===== config.mk =====
export PLATFORM = ihp-sg13g2
export DESIGN_NAME = alu_issue
export DESIGN_NICKNAME = d
export VERILOG_FILES = /design/src/rtl/alu_issue.sv
export SDC_FILE = /design/constraint.sdc
export NUM_CORES = 1
export LEC_CHECK = 0
export ABC_CLOCK_PERIOD_IN_PS = 2300
export BUFFER_PORTS_ARGS = -buffer_cell sg13g2_buf_4
export CORE_AREA = 20 20 134 137
export DETAILED_ROUTE_END_ITERATION = 6
export DIE_AREA = 0 0 154 157
export MAX_ROUTING_LAYER = Metal4
export PLACE_DENSITY = 0.78
export SLEW_MARGIN = 20
export SYNTH_ARGS = -nofsm -noshare
export SYNTH_HDL_FRONTEND = slang
export SYNTH_SLANG_ARGS = --single-unit

===== constraint.sdc =====
create_clock -name clk -period 2.3 [get_ports clk]
set_input_delay 0.46 -clock clk [delete_from_list [all_inputs] [get_ports clk]]
set_output_delay 0.46 -clock clk [all_outputs]
set_load 0.005 [all_outputs]

===== src/rtl/alu_issue.sv =====
`default_nettype none
// +--------------------------------------------------------------------------+
// | alu_issue: instruction FIFO feeding a three-phase ALU issue/capture FSM.  |
// | Optional macro ALU_ISSUE_FWD_EN: operand A forwarded from prev result.    |
// | Revision: 1.0                                                             |
// +--------------------------------------------------------------------------+
module alu_issue #(
  parameter int W     = 4,
  parameter int DEPTH = 4
) (
  input  logic         clk,
  input  logic         rst,
  input  logic         in_valid,
  output logic         in_ready,
  input  logic [2:0]   in_op,
  input  logic [W-1:0] in_a,
  input  logic [W-1:0] in_b,
  input  logic         in_use_prev,
  output logic [W-1:0] alu_a,
  output logic [W-1:0] alu_b,
  output logic [2:0]   alu_oper,
  input  logic [W-1:0] alu_out,
  output logic         res_valid,
  input  logic         res_ready,
  output logic [W-1:0] res_data,
  output logic [2:0]   res_op
);

  localparam int AW = $clog2(DEPTH);
  localparam int EW = 3 + 2 * W + 1;
  localparam logic [AW:0] FULL_CNT = (AW + 1)'(DEPTH);

  typedef enum logic [1:0] {
    S_IDLE = 2'd0,
    S_EXEC = 2'd1,
    S_DONE = 2'd2
  } state_t;

  logic [EW-1:0] mem_q [DEPTH];
  logic [AW-1:0] wptr_q, wptr_d, rptr_q, rptr_d;
  logic [AW:0]   count_q, count_d;
  state_t        state_q;
  logic [W-1:0]  alu_a_q, alu_b_q, res_data_q, prev_res_q;
  logic [2:0]    alu_oper_q, res_op_q;
  logic          res_valid_q;

  logic          full, empty, push, pop;
  logic [2:0]    head_op;
  logic [W-1:0]  head_a, head_b, issue_a;
  logic          head_up;

  assign full     = (count_q == FULL_CNT);
  assign empty    = (count_q == '0);
  assign in_ready = !full;
  assign push     = in_valid && !full;
  // Pops only happen from IDLE, so an entry pushed this cycle is seen next cycle.
  assign pop      = (state_q == S_IDLE) && !empty;

  assign {head_op, head_a, head_b, head_up} = mem_q[rptr_q];

`ifdef ALU_ISSUE_FWD_EN
  assign issue_a = head_up ? prev_res_q : head_a;
`else
  logic unused_head_up;
  assign unused_head_up = head_up;
  assign issue_a = head_a;
`endif

  always_comb begin
    wptr_d  = push ? wptr_q + AW'(1) : wptr_q;
    rptr_d  = pop  ? rptr_q + AW'(1) : rptr_q;
    count_d = count_q;
    case ({push, pop})
      2'b10:   count_d = count_q + (AW + 1)'(1);
      2'b01:   count_d = count_q - (AW + 1)'(1);
      default: count_d = count_q;
    endcase
  end

  always_ff @(posedge clk) begin
    if (push) mem_q[wptr_q] <= {in_op, in_a, in_b, in_use_prev};
  end

  always_ff @(posedge clk) begin
    if (rst) begin
      wptr_q  <= '0;
      rptr_q  <= '0;
      count_q <= '0;
    end else begin
      wptr_q  <= wptr_d;
      rptr_q  <= rptr_d;
      count_q <= count_d;
    end
  end

  always_ff @(posedge clk) begin
    if (rst) begin
      state_q     <= S_IDLE;
      alu_a_q     <= '0;
      alu_b_q     <= '0;
      alu_oper_q  <= '0;
      res_data_q  <= '0;
      res_op_q    <= '0;
      res_valid_q <= 1'b0;
      prev_res_q  <= '0;
    end else begin
      case (state_q)
        S_IDLE: begin
          if (!empty) begin
            alu_a_q    <= issue_a;
            alu_b_q    <= head_b;
            alu_oper_q <= head_op;
            state_q    <= S_EXEC;
          end
        end
        S_EXEC: begin
          res_data_q  <= alu_out;
          res_op_q    <= alu_oper_q;
          res_valid_q <= 1'b1;
          state_q     <= S_DONE;
        end
        S_DONE: begin
          if (res_ready) begin
            res_valid_q <= 1'b0;
            prev_res_q  <= res_data_q;
            state_q     <= S_IDLE;
          end
        end
        default: state_q <= S_IDLE;
      endcase
    end
  end

  assign alu_a     = alu_a_q;
  assign alu_b     = alu_b_q;
  assign alu_oper  = alu_oper_q;
  assign res_valid = res_valid_q;
  assign res_data  = res_data_q;
  assign res_op    = res_op_q;

endmodule
`default_nettype wire


===== ihp-sg13g2_excerpts/config.mk =====
# Excerpt of ihp-sg13g2/config.mk
# A value set with ?= is a default, which the design's own settings replace.
export DONT_USE_CELLS += \
sg13g2_lgcp_1 \
sg13g2_sighold \
sg13g2_slgcp_1 \
sg13g2_dfrbp_2
export MIN_ROUTING_LAYER    ?= Metal2
export MAX_ROUTING_LAYER    ?= Metal5

===== ihp-sg13g2_excerpts/tech.lef =====
# Excerpt of ihp-sg13g2/lef/sg13g2_tech.lef
LAYER Metal1
  TYPE ROUTING ;
  DIRECTION HORIZONTAL ;
  PITCH 0.42 ;
  WIDTH 0.16 ;
END Metal1
LAYER Metal2
  TYPE ROUTING ;
  DIRECTION VERTICAL ;
  PITCH 0.48 ;
  WIDTH 0.20 ;
END Metal2
LAYER Metal3
  TYPE ROUTING ;
  DIRECTION HORIZONTAL ;
  PITCH 0.42 ;
  WIDTH 0.20 ;
END Metal3
LAYER Metal4
  TYPE ROUTING ;
  DIRECTION VERTICAL ;
  PITCH 0.48 ;
  WIDTH 0.20 ;
END Metal4
LAYER Metal5
  TYPE ROUTING ;
  DIRECTION HORIZONTAL ;
  PITCH 0.42 ;
  WIDTH 0.20 ;
END Metal5
# Excerpt of ihp-sg13g2/lef/sg13g2_stdcell.lef
SITE CoreSite
  CLASS CORE ;
  SIZE 0.48 BY 3.78 ;
END CoreSite

===== ihp-sg13g2_excerpts/setRC.tcl =====
# Excerpt of ihp-sg13g2/setRC.tcl
# Resistance in kohm and capacitance in pF, per um of wire. Final timing uses extracted values instead.
set_layer_rc -layer Metal2 -resistance 2.53519E-03 -capacitance 1.69121E-04
set_layer_rc -layer Metal3 -resistance 1.54329E-03 -capacitance 1.82832E-04
set_layer_rc -layer Metal4 -resistance 6.31424E-04 -capacitance 1.66454E-04
set_layer_rc -layer Metal5 -resistance 6.84051E-04 -capacitance 8.57431E-05
set_wire_rc -signal -resistance 2.07259E-03 -capacitance 1.73072E-04
set_wire_rc -clock -resistance 2.48603E-03 -capacitance 1.44812E-04

===== ihp-sg13g2_excerpts/cells.lib =====
/* Parts of the Liberty data used for synthesis and timing (excerpt, values as in the source).
   Cells: for some kinds of gate, the type with the most instances after synthesis. Some cells of
   the worst setup path after synthesis are included. Delay tables are given for some arcs of that
   path, cut to the rows and columns near its slews and loads. Of an arc's conditions, only those
   that set its delay on the path are kept. Everything else is left out. */
/* ihp-sg13g2/lib/sg13g2_stdcell_typ_1p20V_25C.lib */
library (sg13g2_stdcell_typ_1p20V_25C) {
  delay_model : table_lookup;
  capacitive_load_unit (1,pf);
  leakage_power_unit : "1pW";
  time_unit : "1ns";
  voltage_unit : "1V";
  nom_temperature : 25;
  nom_voltage : 1.2;
  operating_conditions (sg13g2_stdcell_typ_1p20V_25C) {
    process : 1;
    temperature : 25;
    voltage : 1.2;
  }
  lu_table_template (TIMING_DELAY_7x7ds1) {
    variable_1 : input_net_transition;
    variable_2 : total_output_net_capacitance;
  }
  cell (sg13g2_buf_4) {
    area : 14.5152;
    pin (X) {
      direction : "output";
      function : "A";
      timing () {
        related_pin : "A";
        timing_sense : positive_unate;
        timing_type : combinational;
        cell_rise (TIMING_DELAY_7x7ds1) {
          index_1 ("0.0966, 0.174, 0.3294");
          index_2 ("0.001, 0.0936, 0.156");
          values ( \
            "0.112562, 0.189354, 0.233147", \
            "0.142069, 0.221334, 0.264958", \
            "0.186016, 0.270647, 0.313167" \
          );
        }
      }
    }
    pin (A) {
      direction : "input";
      capacitance : 0.00370215;
    }
  }
  cell (sg13g2_dfrbpq_1) {
    area : 48.9888;
    cell_leakage_power : 510.516;
    pin (Q) {
      direction : "output";
      function : "IQ";
    }
    pin (CLK) {
      direction : "input";
      capacitance : 0.00276968;
    }
    pin (D) {
      direction : "input";
      capacitance : 0.00141962;
    }
    pin (RESET_B) {
      direction : "input";
      capacitance : 0.00508666;
    }
    ff (IQ,IQN) {
      clear : "RESET_B'";
      clocked_on : "CLK";
      next_state : "D";
    }
  }
  cell (sg13g2_mux2_1) {
    area : 18.144;
    cell_leakage_power : 246.339;
    pin (X) {
      direction : "output";
      function : "(!S*A0)+(S*A1)";
      timing () {
        related_pin : "S";
        timing_sense : negative_unate;
        timing_type : combinational;
        when : "(A0 * !A1)";
        cell_fall (TIMING_DELAY_7x7ds1) {
          index_1 ("0.0186, 0.0966");
          index_2 ("0.001, 0.0234, 0.039");
          values ( \
            "0.138607, 0.204684, 0.240811", \
            "0.171992, 0.237997, 0.274246" \
          );
        }
      }
    }
    pin (A0) {
      direction : "input";
      capacitance : 0.00278055;
    }
    pin (A1) {
      direction : "input";
      capacitance : 0.00288461;
    }
    pin (S) {
      direction : "input";
      capacitance : 0.00505031;
    }
  }
  cell (sg13g2_nand2_1) {
    area : 7.2576;
    cell_leakage_power : 81.2456;
    pin (Y) {
      direction : "output";
      function : "!(A*B)";
    }
    pin (A) {
      direction : "input";
      capacitance : 0.00288593;
    }
    pin (B) {
      direction : "input";
      capacitance : 0.00297812;
    }
  }
  cell (sg13g2_nor3_1) {
    area : 9.072;
    pin (Y) {
      direction : "output";
      function : "!(A+B+C)";
      timing () {
        related_pin : "C";
        timing_sense : negative_unate;
        timing_type : combinational;
        cell_rise (TIMING_DELAY_7x7ds1) {
          index_1 ("0.0966, 0.174, 0.3294");
          index_2 ("0.001, 0.0234");
          values ( \
            "0.079928, 0.28532", \
            "0.0963977, 0.315647", \
            "0.11943, 0.375461" \
          );
        }
      }
    }
    pin (A) {
      direction : "input";
      capacitance : 0.00301098;
    }
    pin (B) {
      direction : "input";
      capacitance : 0.00302226;
    }
    pin (C) {
      direction : "input";
      capacitance : 0.00289876;
    }
  }
  cell (sg13g2_o21ai_1) {
    area : 9.072;
    pin (Y) {
      direction : "output";
      function : "!((A1+A2)*B1)";
      timing () {
        related_pin : "B1";
        timing_sense : negative_unate;
        timing_type : combinational;
        when : "(!A1 * A2)";
        cell_fall (TIMING_DELAY_7x7ds1) {
          index_1 ("0.0186, 0.0966");
          index_2 ("0.001, 0.0234");
          values ( \
            "0.0305325, 0.125421", \
            "0.0513187, 0.164905" \
          );
        }
      }
    }
    pin (A1) {
      direction : "input";
      capacitance : 0.00337155;
    }
    pin (A2) {
      direction : "input";
      capacitance : 0.0033406;
    }
    pin (B1) {
      direction : "input";
      capacitance : 0.00320963;
    }
  }
}

# Cells and area after synthesis, for the excerpt's cell types
synth_cell_usage:
  columns: ["cell", "n", "area_um2"]
  rows:
  - ["dfrbpq_1", 72, 3527.2]
  - ["mux2_1", 44, 798.3]
  - ["nand2_1", 17, 123.4]
  - ["buf_4", 4, 58.1]
  - ["o21ai_1", 4, 36.3]
  - ["nor3_1", 3, 27.2]
  - ["types not in the excerpt (21)", 93, 1153.5]
  - ["all cells", 237, 5724.0]

# Worst setup path after synthesis, arc by arc
# Ideal clock, no wire load.
synth_launch:
  path_kind: "input-to-reg"
  input_arrival_ns: 0.4600
synth_arcs:
  columns: ["cell", "arc", "edge_in_out", "in_slew_ns", "fanout", "load_pF", "arc_delay_ns"]
  rows:
  - ["o21ai_1", "B1->Y", "rise->fall", 0.0000, 7, 0.0218, 0.1093]
  - ["nor3_1", "C->Y", "fall->rise", 0.1467, 2, 0.0090, 0.1667]
  - ["buf_4", "A->X", "rise->rise", 0.1644, 10, 0.0510, 0.1810]
  - ["mux2_1", "S->X", "rise->fall", 0.0710, 1, 0.0014, 0.1623]
synth_path_end:
  t_arrival_ns: 1.0794
  required_time_ns: 2.1784
  setup_slack_ns: 1.0990

==> summary.md <==
| Metric | Value |
|---|---|
| Status | finished, violations left |
| Failing checks | max-fanout violations |
| MaxCap Viol Count | 0 |
| Final worst slack | 0.858 ns |
| Crit path launch | count_q[1]$_SDFFE_PP0P_ |
| Cell area after synthesis | 5720 µm² |
| Max IR drop VDD | 0.00480 V |
| Non-Filler Instances | 373 |
| Worst Hold Depth | 2 |
| Endpoints failing setup | 0 |
| DR vias | 2,053 |
| Gr ovfl total | 0 |
| CP required | 2.52 ns |
| Hold-fix buffers at CTS | 0 |
| Critical path startpoint category | flip-flop |
| Crit path kind | flip-flop to flip-flop |
| CTS max path bufs | 2 |
| Seq/Total Area, Yosys | 61.6% |
| Die Area | 24,200 µm² |
| Starting DRT DRC Count | 97 |
| Post-CTS Setup Bufs | 0 |
| Buffers on Ports | 38 |
| Fillers | 662 |
| Root Driver | buf_4 |
| Clock tree sinks | 72 |
| Clock Pin Slew Worst Setup and Hold Paths | 0.03 ns |
| Gr busiest metal | Metal2 |
| Vias in the first global route | 2,251 |
| F_max | 694 MHz |
| Mapped Cells | 237 |
| Core footprint | 12,900 µm² |
| Rel. slew slack | 83.9% |
| Largest net degree at the start of global routing | 17 |
| Pleak | 0.403 µW |
| Max-fanout violation count | 1 |
| Clock Skew | 0.00394 ns |
| Worst path slowest cell | nor3_1 |
| Hold Path Class | primary input to flip-flop |
| DRT Pass-1 Iters | 4 |
| Min cycle time layout | 1.44 ns |
| RSZ-0062 raised after global routing | false |
| Cell breakdown of the critical path | o21ai_1 > nor3_1 > buf_2 > mux2_1 |
| Wirelength per Cell | 24.2 µm |
| CP arrival | 1.66 ns |
| Via/cell ratio | 5.50 |
| Largest stage delay on the critical path | 0.38 ns |
| Initial antenna violation count | 0 |
| Power Dens Cells | 482 nW/µm² |
| Layout cell share with drive strength beyond 1 | 15.8% |
| DRC viols | 0 |
| Final #Nets | 387 |
| CTS tree | done |
| DP Worst Slack | 0.634 ns |
| Yosys cell types | 27 |
| R2R depth | 4 |
| Worst hold path startpoint | rst |
| Worst-path fanout max | 8 |
| Max-slew violations | 0 |
| Routed wire length | 9.04 mm |
| FP Rows | 30 |
| Final period util | 62.7% |
| Register bit count reported by yosys | 72 |
| Cell family with most CP delay | simple AND/OR/NAND/NOR gates |
| Sequential standard cell area | 3530 µm² |
| Worst r2r dst | mem_q[2][3]$_DFFE_PP_ |
| Num ports | 40 |
| Crit path capture | mem_q[2][3]$_DFFE_PP_ |
| Die X | 154 µm |
| Fin Setup TNS | 0 ns |
| Metal4 usage | 0% |
| Worst-Margin Slew | 0.405 ns |
| Starting Density | 44.4% |
| TritonCTS Buffers | 17 |
| Final HPWL DP | 6.65 mm |
| RD Place Congestion | 0.626 |
| Metal2 Use GR | 14.1% |
| Worst R2R Start | count_q[1]$_SDFFE_PP0P_ |
| Antenna Nets Post-Route | 0 |
| Worst path bufs/invs | 1 |
| Tap cell count | 0 |
| Multi-input logic area | 1990 µm² |
| GR Util Metal3 | 8.81% |
| Clock latency on the worst-skew pair | 0.34 ns |
| Diode count | 0 |
| H-tree levels | 4 |
| Layout area overhead | 26.0% |
| Total GRT Usage | 7.76% |
| Die H | 157 µm |
| Avg Cell Area, Syn | 24.2 µm² |
| PostCTS Resize Cnt | 0 |
| Placed Instances | 348 |
| Flop2flop setup slack | 0.86 ns |
| WP depth | 4 |
| Final Hold Viols | 0 |
| Warnings from Yosys | 1 |
| Crit. End Element | flip-flop |
| First-pass GRT wire length | 14.6 mm |
-- report_power, final --
| group | total (µW) | switching [µW] | internal, µW |
|---|---|---|---|
| Clock | 876 | 342 | 534 |
| Combinational | 432 | 152 | 280 |
| Sequential | 2170 | 103 | 2060 |
-- layer usage --
layer	vias up	wire length, µm	part of all wire [%]
Metal4	0	115	1.3
Metal1	1105	-	-
Metal5	-	0	0
Metal2	914	4840	53
Metal3	34	4090	45
-- cell type report --
cell class              count  share of cell area [%]
clock buffers              17                    5.43
tie cells                  72                    7.24
flip-flops and latches     72                    48.9
multi-input cells         137                    27.6
repair buffers             51                    9.05
inverters                  16                    1.21
clock inverters             8                   0.604
-- flip-flops by register name (all words and copies together) (netlist names) --
signal and count:
state_q 2, mem_q 44, res_op 3, alu_a 4, res_data 4, alu_oper 3, alu_b 4, wptr_q 2
count_q 3, res_valid 1, rptr_q 2
-- Yosys cell counts (all sizes together) --
| master | number | area, µm² |
|---|---|---|
| or2 | 2 | 18.1 |
| buf | 11 | 114 |
| nand3 | 2 | 18.1 |
| and2 | 1 | 9.07 |
| xor2 | 2 | 29.0 |
| and3 | 1 | 12.7 |
| inv | 16 | 87.1 |
| nand2 | 17 | 123 |
| o21ai | 4 | 36.3 |
| dfrbpq | 72 | 3530 |
| nor3 | 3 | 27.2 |
| nor2b | 4 | 36.3 |
| a22oi | 11 | 119 |
| nor4 | 1 | 10.9 |
| tiehi | 1 | 7.26 |
| nand2b | 8 | 72.6 |
| and4 | 1 | 14.5 |
| mux4 | 11 | 419 |
| nor2 | 6 | 43.5 |
| mux2 | 44 | 798 |
| nand4 | 1 | 10.9 |
| a221oi | 3 | 43.5 |
| xnor2 | 1 | 14.5 |
| a21oi | 13 | 118 |
| or3 | 1 | 12.7 |
-- worst register-to-register path: cells and delay by family, from the launching register on --
family	cells	stage delay, ns
simple gates	1	0.38
flops	1	0.26
mux	1	0.19
buf+inv	1	0.27
compound gates	1	0.22
-- kinds of logic after synthesis --
kind of cell / share of synthesized area (%)
flip-flops: 61.6
XOR/XNOR: 0.761
AND/OR/NAND/NOR: 7.16
AO/OA/AOI/OAI: 5.54
other: 0.127
multiplexers: 21.3
buffers and inverters: 3.52
-- cell usage in the layout (no fill, tap or decap), types with 6 or more instances in the layout --
cell type / instances
dfrbpq_1: 72
tiehi: 72
mux2_1: 44
buf_4: 39
inv_1: 24
nand2_1: 17
buf_8: 16
a21oi_1: 13
mux4_1: 11
a22oi_1: 11
buf_1: 9
nand2b_1: 8
nor2_1: 6
-- worst min path at each step --
| stage | endpoint | slack, ns |
|---|---|---|
| floorplan | res_data[0]$_SDFFE_PP0P_ | 0.29 |
| global placement | res_data[3]$_SDFFE_PP0P_ | 0.29 |
| detailed placement | res_op[1]$_SDFFE_PP0P_ | 0.30 |
| CTS | rptr_q[0]$_SDFFE_PP0P_ | 0.26 |
| global route | rptr_q[0]$_SDFFE_PP0P_ | 0.25 |
| finish | rptr_q[0]$_SDFFE_PP0P_ | 0.27 |
-- per-stage QoR --
stage	total power [µW]	hold WS [ns]	util, %	cell area, µm²
final	3480	0.273	55.9	7210
after global routing	3610	0.250	55.9	7210
after CTS	3500	0.265	55.9	7210
after detailed placement	2620	0.295	52.5	6780
after global placement	2600	0.288	52.5	6780
after floorplan	2470	0.285	-	6240
(Power assumes the default switching activity.)
